==> src/rtl/fetch_pipe.sv <==
// fetch_pipe: instruction-fetch stage that owns the fetch PC, issues req/ack memory
// requests and buffers returned words in a shift-register FIFO.
module fetch_pipe #(
    parameter int                DATA_W   = 16,
    parameter int                ADDR_W   = 16,
    parameter int                DEPTH    = 4,
    parameter int                PC_INC   = 2,
    parameter logic [ADDR_W-1:0] RESET_PC = '0
) (
    input  logic              clk,
    input  logic              rst,
    output logic              imem_req,
    output logic [ADDR_W-1:0] imem_addr,
    input  logic              imem_ack,
    input  logic [DATA_W-1:0] imem_rdata,
    output logic              instr_valid,
    output logic [DATA_W-1:0] instr,
    output logic [ADDR_W-1:0] instr_pc,
    input  logic              instr_ready,
    input  logic              redirect_valid,
    input  logic [ADDR_W-1:0] redirect_pc,
    input  logic              halt,
    output logic              err
);

    // Handshakes: a memory request completes in any cycle with imem_req & imem_ack, and
    // decode takes the head in any cycle with instr_valid & instr_ready; neither side
    // may withdraw or change an offered request/word until that cycle.
    localparam int CNT_W = $clog2(DEPTH + 1);
    localparam int IDX_W = $clog2(DEPTH);

    typedef enum logic {IDLE = 1'b0, BUSY = 1'b1} state_t;

    state_t            state_q, state_d;
    logic [ADDR_W-1:0] fetch_pc_q, fetch_pc_d;
    logic [ADDR_W-1:0] addr_q, addr_d;
    logic [CNT_W-1:0]  count_q, count_d;
    logic              discard_q, discard_d;
    logic              valid_q;
    logic              err_q;
    logic [DATA_W-1:0] data_q [DEPTH];
    logic [DATA_W-1:0] data_d [DEPTH];
    logic [ADDR_W-1:0] pcs_q  [DEPTH];
    logic [ADDR_W-1:0] pcs_d  [DEPTH];

    logic              pop, complete, push, start;
    logic [ADDR_W-1:0] redirect_tgt;
    logic [IDX_W-1:0]  wr_idx;

    assign pop          = valid_q & instr_ready;
    assign complete     = (state_q == BUSY) & imem_ack;
    assign push         = complete & ~discard_q & ~redirect_valid;
    assign redirect_tgt = {redirect_pc[ADDR_W-1:1], 1'b0};
    assign wr_idx       = IDX_W'(count_q - CNT_W'(pop));

    // A new request may only start if the slot it will fill is already free next cycle.
    always_comb begin
        count_d = count_q - CNT_W'(pop) + CNT_W'(push);
        if (redirect_valid) begin
            count_d = '0;
        end
        start = ~halt & (count_d <= CNT_W'(DEPTH - 1));
    end

    always_ff @(posedge clk) begin
        if (!rst) begin
            state_q    <= IDLE;
            fetch_pc_q <= RESET_PC;
            addr_q     <= RESET_PC;
            count_q    <= '0;
            discard_q  <= 1'b0;
            valid_q    <= 1'b0;
            err_q      <= 1'b0;
            for (int i = 0; i < DEPTH; i++) begin
                data_q[i] <= '0;
                pcs_q[i]  <= '0;
            end
        end else begin
            state_q    <= state_d;
            fetch_pc_q <= fetch_pc_d;
            addr_q     <= addr_d;
            count_q    <= count_d;
            discard_q  <= discard_d;
            valid_q    <= (count_d != '0);
            err_q      <= err_q | (redirect_valid & redirect_pc[0]);
            data_q     <= data_d;
            pcs_q      <= pcs_d;
        end
    end

    always_comb begin
        state_d = state_q;
        case (state_q)
            IDLE:    state_d = start ? BUSY : IDLE;
            BUSY:    if (complete) state_d = start ? BUSY : IDLE;
            default: state_d = IDLE;
        endcase
    end

    always_comb begin
        fetch_pc_d = fetch_pc_q;
        if (redirect_valid) begin
            fetch_pc_d = redirect_tgt;
        end else if (push) begin
            fetch_pc_d = addr_q + ADDR_W'(PC_INC);
        end

        // The address only moves when a fresh request is launched.
        addr_d = addr_q;
        if (((state_q == IDLE) || complete) && start) begin
            addr_d = fetch_pc_d;
        end

        discard_d = discard_q;
        if (complete) begin
            discard_d = 1'b0;
        end else if ((state_q == BUSY) && redirect_valid) begin
            discard_d = 1'b1;
        end

        data_d = data_q;
        pcs_d  = pcs_q;
        if (pop) begin
            for (int i = 0; i < DEPTH - 1; i++) begin
                data_d[i] = data_q[i+1];
                pcs_d[i]  = pcs_q[i+1];
            end
        end
        if (push) begin
            data_d[wr_idx] = imem_rdata;
            pcs_d[wr_idx]  = addr_q;
        end
    end

    assign imem_req    = (state_q == BUSY);
    assign imem_addr   = addr_q;
    assign instr_valid = valid_q;
    assign instr       = data_q[0];
    assign instr_pc    = pcs_q[0];
    assign err         = err_q;

endmodule

==> config.mk <==
export PLATFORM = asap7
export DESIGN_NAME = fetch_pipe
export DESIGN_NICKNAME = d
export VERILOG_FILES = /design/src/rtl/fetch_pipe.sv
export SDC_FILE = /design/constraint.sdc
export NUM_CORES = 1
export LEC_CHECK = 0
export ABC_AREA = 0
export BUFFER_PORTS_ARGS = -buffer_cell BUFx2_ASAP7_75t_R
export CORE_ASPECT_RATIO = 1.75
export CORE_MARGIN = 1.2
export CORE_UTILIZATION = 40
export CORNER = TC
export DETAILED_ROUTE_END_ITERATION = 8
export GPL_TIMING_DRIVEN = 0
export HOLD_SLACK_MARGIN = 6.0
export PLACE_DENSITY = 0.65
export SYNTH_ARGS = -nofsm -noshare
export SYNTH_HDL_FRONTEND = slang
export SYNTH_SLANG_ARGS = --single-unit
export TNS_END_PERCENT = 10
==> constraint.sdc <==
# times in ps, capacitances in fF
create_clock -name clk -period 312 [get_ports clk]
set_clock_uncertainty 20 [all_clocks]
set_input_delay 78 -clock clk [delete_from_list [all_inputs] [get_ports clk]]
set_output_delay 78 -clock clk [all_outputs]
set_load 2 [all_outputs]
==> impl_metrics.py, run 1 <==
metrics = {
    "status": {
        "status": "complete, but fails checks",
        "violations": "negative setup slack",
    },
    "final_layout": {
        "nets": 1178,
        "insertedDiodeCount": 0,
        "areaGrowthSynthToFinish_pct": 18.7,
        "seq_area_um2": 48.7,
        "design_area_um2": 147,
        "drive_above_1_share": 0.551,
        "fillers": 1591,
        "layout_common_cells": "BUFx2 (181), DFFHQNx1 (165), OA211x2 (148), AND2x2 (115), NAND2x1 (102)",
        "final_common_cell": "BUFx2",
        "multi_input_area_um2": 61.6,
    },
    "worst_hold_path": {
        "hold_class": "primary input to flop",
        "hold_start": "imem_rdata[10]",
        "hold_depth": 2,
        "min_delay_worst_endpoint": "data_q[10]",
    },
    "route": {
        "wl_mm": 2.97,
        "dr_wl_m4_um": 195,
        "antenna_left": 0,
        "route.m3.wl_mm": 1.70,
        "drc": 0,
        "avgRoutedWirePerCell_um": 2.24,
        "firstDrtPassIters": 4,
        "drtIter0Drc": 171,
        "vias": 9095,
        "vias_per_cell": 6.87,
        "wl_m2_um": 982,
    },
    "synth": {
        "synth_top_area_cell": "DFFHQNx1",
        "async_reset_ff_frac": 0,
        "ys_seq_area_frac": 0.393,
        "syn_inst": 1010,
        "syn_avg_cell_area_um2": 0.123,
        "syn-cell-area_um2": 124,
        "synth_warnings": 1,
        "netlist.area_leader.share": 0.393,
        "netlist_top_cells_area": "DFFHQNx1 (39%), OA211x2 (14%), AND2x2 (8.1%)",
        "ys_seq_elements": 167,
        "synth_nets": 1048,
        "synth_cell_type_count": 34,
        "synth-main-ff-cell": "DFFHQNx1",
    },
    "pwr": {
        "fin_total_pwr_w": 0.00180,
        "vdd_drop_max_uv": 4290,
        "p_leak_nw": 161,
        "power_density_nw_per_um2": 12200,
    },
    "floorplan": {
        "dieArea_um2": 403,
        "fp.coreArea_um2": 304,
        "die_w_um": 15.7,
        "row_count": 85,
        "die_y_um": 25.7,
        "ios": 89,
        "start_util": 0.408,
    },
    "critical_path": {
        "cp-end-kind": "flop",
        "path_class": "flop to flop",
        "worstRegToRegCells": 7,
        "critPathArrivalTime_ps": 384,
        "r2r_slack_ps": -20,
        "start_kind": "flop",
        "crit_required_ps": 364,
        "cp_max_fo": 5,
        "r2r_end": "imem_addr[12]",
        "r2r-start": "instr_valid",
    },
    "global_routing": {
        "grt.total_usage": 0.0897,
        "grt_pass1_wl_mm": 4.52,
        "grt_pass1_vias": 8497,
        "overflow": 0,
        "grt_max_degree": 17,
    },
    "clocking": {
        "cts.sinks": 167,
        "clk_path_buf_depth": 2,
        "htreeDepth": 4,
        "cts.clk_slew.worst_paths_ps": 14,
        "cts_tree": "built",
        "numCtsBuffers": 17,
        "clk_latency_ps": 80,
        "cts-root-buf": "BUFx8",
    },
    "place": {
        "dpl_cell_area_um2": 135,
        "io_buffers": 88,
        "globalplace.congestion": 0.583,
        "hpwl_mm": 2.23,
    },
    "timing": {
        "finalMaxSlewViolations": 0,
        "relSlewSlack": 0.740,
        "layout_min_cycle_time_ps": 332,
        "fin_ws_ps": -19.6,
        "tightestPinTransition_ps": 83.1,
        "hold_viol": 0,
        "fmax_mhz": 3020,
        "fin_crit_sh": 1.06,
        "rsz0062_at_grt": "true",
        "setup_violations": 75,
    },
    "job": {
        "drv_cap": 0,
    },
}
critical path: stages (launching register included):
cell,delay (ps)
DFFHQNx1,62
INVx4,16
AND4x2,37
XNOR2x2,44
AO33x2,52
BUFx4f,28
OR3x1,29
OA211x2,35
kinds of logic (layout without fill, tap and decap cells):
kind of cell,Yosys count,after routing,synth area share
simple gates,310,310,0.222
compound gates,292,292,0.259
buf+inv,229,372,0.110
flops,167,167,0.393
xor+xnor,12,12,0.0158
registers in the layout (all words and copies together) (netlist names):
name and cells:
instr 16, instr_pc 16, discard_q 1, instr_valid 1, fetch_pc_q 16, imem_req 1
data_q 48, pcs_q 48, count_q 3, imem_addr 16, err 1
per-stage QoR:
step	util	setup TNS, ps	setup slack [ps]	std cells	hold WS (ps)
6_report	0.484	-635	-19.6	1323	14.8
5_1_grt	0.484	-1529	-27.5	1323	11.3
4_1_cts	0.479	-488	-20.6	1312	11.8
3_5_place_dp	0.445	-8679	-81.1	1268	51.2
3_3_place_gp	0.445	-8785	-82.1	1268	50.5
2_1_floorplan	-	-119	-11.0	1010	47.6
area by class of cell:
class	instances	share of cell area
flip-flops and latches	167	0.332
clock buffers	31	0.0557
multi-input cells	614	0.419
well taps	170	0.0337
inverters	119	0.0375
plain buffers	110	0.0622
repair buffers	111	0.0595
clock inverters	1	0.000496
repair_timing:
| item | 4_1_cts | 5_1_grt |
|---|---|---|
| cloned | 2 | 2 |
| hold buffers | 1 | 0 |
| hold endpoints to repair | 1 | 0 |
| setup buffers | 9 | 9 |
| endpoints found under the setup margin | 141 | 141 |
| gates resized for setup | 42 | 18 |
| pin swaps | 10 | 32 |
metal layers:
| metal | part of all wire | up-vias | GRT usage |
|---|---|---|---|
| M7 | 0 | - | 0 |
| M6 | 0 | 0 | 0 |
| M5 | 0.030 | 0 | 0.0274 |
| M4 | 0.066 | 64 | 0.0217 |
| M3 | 0.57 | 446 | 0.211 |
| M2 | 0.33 | 4964 | 0.168 |
| M1 | - | 3621 | - |
synth_stat cells (4+ instances only):
cell      instances
DFFHQNx1        167
OA211x2         148
AND2x2          115
INVx1           107
BUFx2           106
NAND2x1         102
OA21x2           76
OR3x1            61
AO21x1           47
INVx2            10
XNOR2x2           9
AND3x1            8
NOR2x1            8
OR4x1             5
AO221x1           4
AO22x1            4
OR2x2             4
worst max path at each step:
stage               cells after the start             to  slack [ps]      startpoint
global placement                        8      pcs_q[27]         -82  redirect_valid
floorplan                               7  imem_addr[13]         -11     instr_valid
detailed placement                      8      pcs_q[26]         -81  redirect_valid
CTS                                     7  imem_addr[13]         -21     instr_valid
finish                                  7  imem_addr[12]         -20     instr_valid
global route                            7   imem_addr[8]         -28     instr_valid
power by group:
group / internal, W / leakage, nW / switching (W)
Combinational: 0.000144 / 111 / 0.000128
Sequential: 0.000690 / 37.0 / 0.0000176
Clock: 0.000550 / 12.7 / 0.000269
Note: power is estimated with default switching activity, not from simulation.
==> run 2, diff against run 1 <==
--- a/config.mk
+++ b/config.mk
@@ -15,6 +15,7 @@
 export GPL_TIMING_DRIVEN = 0
 export HOLD_SLACK_MARGIN = 6.0
 export PLACE_DENSITY = 0.65
+export REMOVE_ABC_BUFFERS = 1
 export SYNTH_ARGS = -nofsm -noshare
 export SYNTH_HDL_FRONTEND = slang
 export SYNTH_SLANG_ARGS = --single-unit
==> impl_metrics.py, run 2 (same netlist as run 1, synthesis figures left out) <==
metrics = {
    "final_layout": {
        "fillers": 1517,
        "drive_above_1_share": 0.514,
        "reg_top3": "data_q: 48 flops, pcs_q: 48 flops",
        "nets": 1084,
        "areaGrowthSynthToFinish_pct": 14.7,
        "final_common_cell": "DFFHQNx1",
        "insertedDiodeCount": 0,
        "layout_common_cells": "DFFHQNx1 (164), OA211x2 (148), AND2x2 (114), NAND2x1 (101), INVx1 (100)",
        "fin_util": 0.468,
        "design_area_um2": 142,
    },
    "global_routing": {
        "m3_usage": 0.189,
        "grtUsagem2": 0.194,
        "grt_max_degree": 72,
        "grt.busiest_layer": "M2",
        "grt.total_usage": 0.0888,
        "grt_use_m4": 0.0213,
        "overflow": 0,
        "grt_pass1_vias": 8310,
        "grt_pass1_wl_mm": 4.52,
    },
    "floorplan": {
        "fp.coreArea_um2": 304,
        "ios": 89,
        "die_w_um": 15.7,
        "row_count": 85,
        "die_y_um": 25.7,
        "start_util": 0.408,
        "dieArea_um2": 403,
    },
    "route": {
        "avgRoutedWirePerCell_um": 2.39,
        "antenna_left": 0,
        "drc": 0,
        "drtIter0Drc": 256,
        "wl_mm": 2.94,
        "firstDrtPassIters": 6,
        "vias_per_cell": 7.33,
        "vias": 9003,
    },
    "critical_path": {
        "start_kind": "flop",
        "crit_cells": 9,
        "worstRegToRegCells": 9,
        "path_class": "flop to flop",
        "cp_max_fo": 8,
        "critPathMaxStageDelay_ps": 76,
        "r2r_slack_ps": -49,
        "crit_family": "flip-flops",
        "cpMostUsedCell": "BUFx16f",
        "critPathArrivalTime_ps": 412,
        "crit_buf_inv": 4,
        "cp-endpoint": "pcs_q[28]",
        "startpoint": "instr_valid",
        "r2r-start": "instr_valid",
        "r2r_end": "pcs_q[28]",
        "crit_chain": "INVx4, AND2x4, BUFx16f, BUFx16f, XNOR2x2, BUFx3, OR3x2, OA211x2, OA21x2",
        "crit_path_top_delay_cell": "DFFHQNx3",
        "cp-end-kind": "flop",
        "crit_required_ps": 364,
    },
    "status": {
        "violations": "negative setup slack",
        "status": "complete, but fails checks",
    },
    "timing": {
        "setup_violations": 145,
        "final.setup.tns_ps": -5144,
        "fmax_mhz": 2770,
        "finalMaxSlewViolations": 0,
        "relSlewSlack": 0.547,
        "fin_ws_ps": -48.7,
        "tightestPinTransition_ps": 145,
        "rsz0062_at_grt": "true",
        "layout_min_cycle_time_ps": 361,
        "hold_viol": 0,
        "fin_crit_sh": 1.16,
    },
    "clocking": {
        "cts.clk_slew.worst_paths_ps": 14,
        "numCtsBuffers": 17,
        "cts_tree": "built",
        "clk_path_buf_depth": 2,
        "cts.sinks": 167,
        "clk_latency_ps": 82,
        "htreeDepth": 4,
        "cts-root-buf": "BUFx8",
    },
    "place": {
        "globalplace.congestion": 0.518,
        "io_buffers": 88,
        "hpwl_mm": 1.61,
        "pre_cts_slack_ps": -300,
        "dpl_cell_area_um2": 130,
    },
    "worst_hold_path": {
        "hold_class": "primary input to flop",
        "hold_depth": 2,
        "hold_start": "imem_rdata[3]",
    },
    "pwr": {
        "power_density_nw_per_um2": 12500,
        "vdd_drop_max_uv": 6060,
        "p_leak_nw": 154,
    },
    "job": {
        "drv_cap": 0,
    },
}
run 2: cell types whose count changed in the layout (fill, tap and decap cells not counted), sizes merged:
cell / delta
AO33: +1
OAI21: +1
OR3: +6
INV: +5
BUF: -108
AO21: +1
run 2: worst min path at each step:
stage	slack (ps)	to
2_1_floorplan	48	imem_addr[4]
3_3_place_gp	51	imem_addr[4]
3_5_place_dp	52	imem_addr[4]
4_1_cts	11	data_q[8]
5_1_grt	10	data_q[10]
6_report	12	data_q[3]
run 2: report_power, final:
group	total, W	internal [W]	switching, W
registers	0.000709	0.000690	0.0000188
clock network	0.000803	0.000521	0.000282
logic	0.000262	0.000137	0.000125
total	0.00177	0.00135	0.000425
run 2: area by class of cell:
class | instances | area (um2) | area share
Clock buffer | 26 | 7.54 | 0.0531
Inverter | 119 | 5.60 | 0.0394
Timing Repair Buffer | 118 | 11.7 | 0.0824
Multi-Input combinational cell | 623 | 62.9 | 0.443
Tap cell | 170 | 4.96 | 0.0349
Clock inverter | 6 | 0.496 | 0.00349
Sequential cell | 167 | 48.8 | 0.343
run 2: per-layer routing:
layer	up-vias	wire length [um]	share of wire
M1	3455	-	-
M2	5012	1120	0.38
M3	477	1520	0.52
M4	59	229	0.078
M5	0	68	0.023
M6	0	0	0
M7	-	0	0
run 2: timing repair:
| action | CTS | global route |
|---|---|---|
| setup endpoints to repair | 159 | 157 |
| hold endpoints to repair | 1 | 0 |
| gates cloned | 11 | 0 |
| setup buffers | 14 | 2 |
| pin swaps | 14 | 19 |
| gates resized for setup | 26 | 9 |
| hold buffers | 1 | 0 |
run 2: per-stage QoR:
step	hold slack [ps]	std cells	power (W)
global route	9.61	1229	0.00181
CTS	10.7	1227	0.00178
floorplan	47.6	900	0.000909
global placement	51.0	1158	0.000973
finish	12.0	1229	0.00177
detailed placement	51.7	1169	0.000972
==> run 3, diff against run 2 <==
--- a/config.mk
+++ b/config.mk
@@ -14,9 +14,8 @@
 export DETAILED_ROUTE_END_ITERATION = 8
 export GPL_TIMING_DRIVEN = 0
 export HOLD_SLACK_MARGIN = 6.0
-export PLACE_DENSITY = 0.65
+export PLACE_DENSITY = 0.62
 export REMOVE_ABC_BUFFERS = 1
 export SYNTH_ARGS = -nofsm -noshare
 export SYNTH_HDL_FRONTEND = slang
 export SYNTH_SLANG_ARGS = --single-unit
-export TNS_END_PERCENT = 10
==> constraint.sdc (replaced) <==
# times in ps, capacitances in fF
create_clock -name clk -period 350 [get_ports clk]
set_clock_uncertainty 20 [all_clocks]
set_input_delay 87.5 -clock clk [delete_from_list [all_inputs] [get_ports clk]]
set_output_delay 87.5 -clock clk [all_outputs]
set_load 2 [all_outputs]
==> impl_metrics.py, run 3 (same netlist as run 1, synthesis figures left out) <==
metrics = {
    "route": {
        "wl_mm": 2.84,
        "drc": 0,
        "avgRoutedWirePerCell_um": 2.32,
        "vias": 8798,
        "antenna_left": 0,
        "drtIter0Drc": 217,
        "vias_per_cell": 7.19,
        "firstDrtPassIters": 4,
    },
    "timing": {
        "finalMaxSlewViolations": 0,
        "hold_viol": 0,
        "relSlewSlack": 0.564,
        "rsz0062_at_grt": "true",
        "fin_hold_ws_ps": 16.0,
        "fmax_mhz": 2860,
        "setup_violations": 0,
        "tightestPinTransition_ps": 139,
        "layout_min_cycle_time_ps": 350,
        "fin_crit_sh": 1.00,
    },
    "place": {
        "hpwl_mm": 1.60,
        "io_buffers": 88,
        "globalplace.congestion": 0.514,
    },
    "critical_path": {
        "start_kind": "flop",
        "path_class": "flop to flop",
        "crit_buf_inv": 1,
        "crit_path_top_delay_cell": "DFFHQNx3",
        "cp-end-kind": "flop",
        "critPathArrivalTime_ps": 399,
        "crit_chain": "INVx4, AND4x2, XNOR2x2, AO33x2, OR3x1, OA211x2",
        "critPathMaxStageDelay_ps": 77,
        "cp_max_fo": 15,
        "crit_required_ps": 400,
        "crit_family": "compound AO/OA/AOI/OAI gates",
    },
    "final_layout": {
        "reg_top3": "data_q: 48 flops, pcs_q: 48 flops",
        "nets": 1082,
        "final_common_cell": "DFFHQNx1",
        "fillers": 1563,
        "insertedDiodeCount": 0,
        "multi_input_area_um2": 63.0,
        "seq_area_um2": 48.8,
        "drive_above_1_share": 0.505,
        "fin_util": 0.462,
        "areaGrowthSynthToFinish_pct": 13.3,
        "layout_common_cells": "DFFHQNx1 (164), OA211x2 (148), AND2x2 (114), INVx1 (106), NAND2x1 (101)",
    },
    "floorplan": {
        "start_util": 0.408,
        "fp.coreArea_um2": 304,
        "ios": 89,
        "die_y_um": 25.7,
        "die_w_um": 15.7,
        "dieArea_um2": 403,
        "row_count": 85,
    },
    "pwr": {
        "vdd_drop_max_uv": 3640,
        "p_leak_nw": 151,
        "power_density_nw_per_um2": 10600,
    },
    "global_routing": {
        "grt_max_degree": 78,
        "grt_pass1_wl_mm": 4.37,
        "grt.total_usage": 0.0857,
        "overflow": 0,
        "grt_pass1_vias": 8112,
    },
    "clocking": {
        "clk_path_buf_depth": 2,
        "hold_buffers": 0,
        "cts-root-buf": "BUFx8",
        "htreeDepth": 4,
        "cts.clk_slew.worst_paths_ps": 14,
        "cts_tree": "built",
        "numCtsBuffers": 17,
        "cts.sinks": 167,
        "clk_latency_ps": 79,
    },
    "job": {
        "drv_cap": 0,
    },
    "worst_hold_path": {
        "hold_class": "primary input to flop",
    },
    "status": {
        "status": "finished clean",
    },
}
[run 3: changes by cell type in the layout (fill, tap and decap cells not counted), sizes merged]
cell,before,now
INV,125,120
AO21,49,48
XNOR2,11,12
OA21,76,77
AO33,2,1
[run 3: area by class of cell]
type                    instances  share of cell area
clock buffers                  28              0.0479
clock inverters                 1            0.000520
inverters                     119              0.0393
multi-input cells             623               0.449
flip-flops and latches        167               0.348
well taps                     170              0.0353
repair buffers                116              0.0803
[run 3: worst paths after layout]
kind	startpoint	endpoint	slack, ps	depth (start not counted)
max reg2reg	instr_valid	imem_addr[13]	0.04	6
min	halt	imem_req	16	3
max	instr_valid	imem_addr[13]	0.04	6
min reg2reg	fetch_pc_q[0]	imem_addr[0]	52	2
[run 3: through the flow]
| step | worst slack [ps] | cells | setup TNS (ps) | power (W) | area (um2) |
|---|---|---|---|---|---|
| after floorplan | -287 | 900 | -33513 | 0.000810 | 116 |
| after global placement | -442 | 1158 | -55150 | 0.000867 | 127 |
| after detailed placement | -251 | 1168 | -29576 | 0.000866 | 130 |
| after CTS | -1.75 | 1220 | -1.75 | 0.00149 | 140 |
| after global routing | -3.36 | 1224 | -29.3 | 0.00152 | 140 |
| final | 0.0375 | 1224 | 0 | 0.00149 | 140 |
[run 3: per-layer routing]
layer | part of all wire | track usage | wire length [um]
M7 | 0 | 0 | 0
M3 | 0.52 | 0.181 | 1470
M4 | 0.087 | 0.0223 | 246
M2 | 0.38 | 0.187 | 1070
M5 | 0.021 | 0.0235 | 61
M6 | 0 | 0 | 0
[run 3: timing repair]
action | CTS | global route
endpoints found under the hold margin | 0 | 0
setup buffers | 14 | 3
cloned | 9 | 1
setup endpoints to repair | 150 | 84
resized for setup | 23 | 4
pin swaps | 9 | 5
[run 3: power by group]
| part | switching (W) | total [W] | leakage [nW] | internal, W |
|---|---|---|---|---|
| Combinational | 0.000109 | 0.000229 | 104 | 0.000120 |
| Sequential | 0.0000162 | 0.000632 | 37.2 | 0.000616 |
| Clock | 0.000230 | 0.000625 | 10.3 | 0.000395 |
[run 3: worst register-to-register path: cells and delay by family, from the launching register on]
family                    cells  stage delay (ps)
xor gates and xnor gates      1               46
DFF                           1               77
buffers and inverters         1               17
AOI/OAI and AO/OA             2              102
and+or+nand+nor               2               79
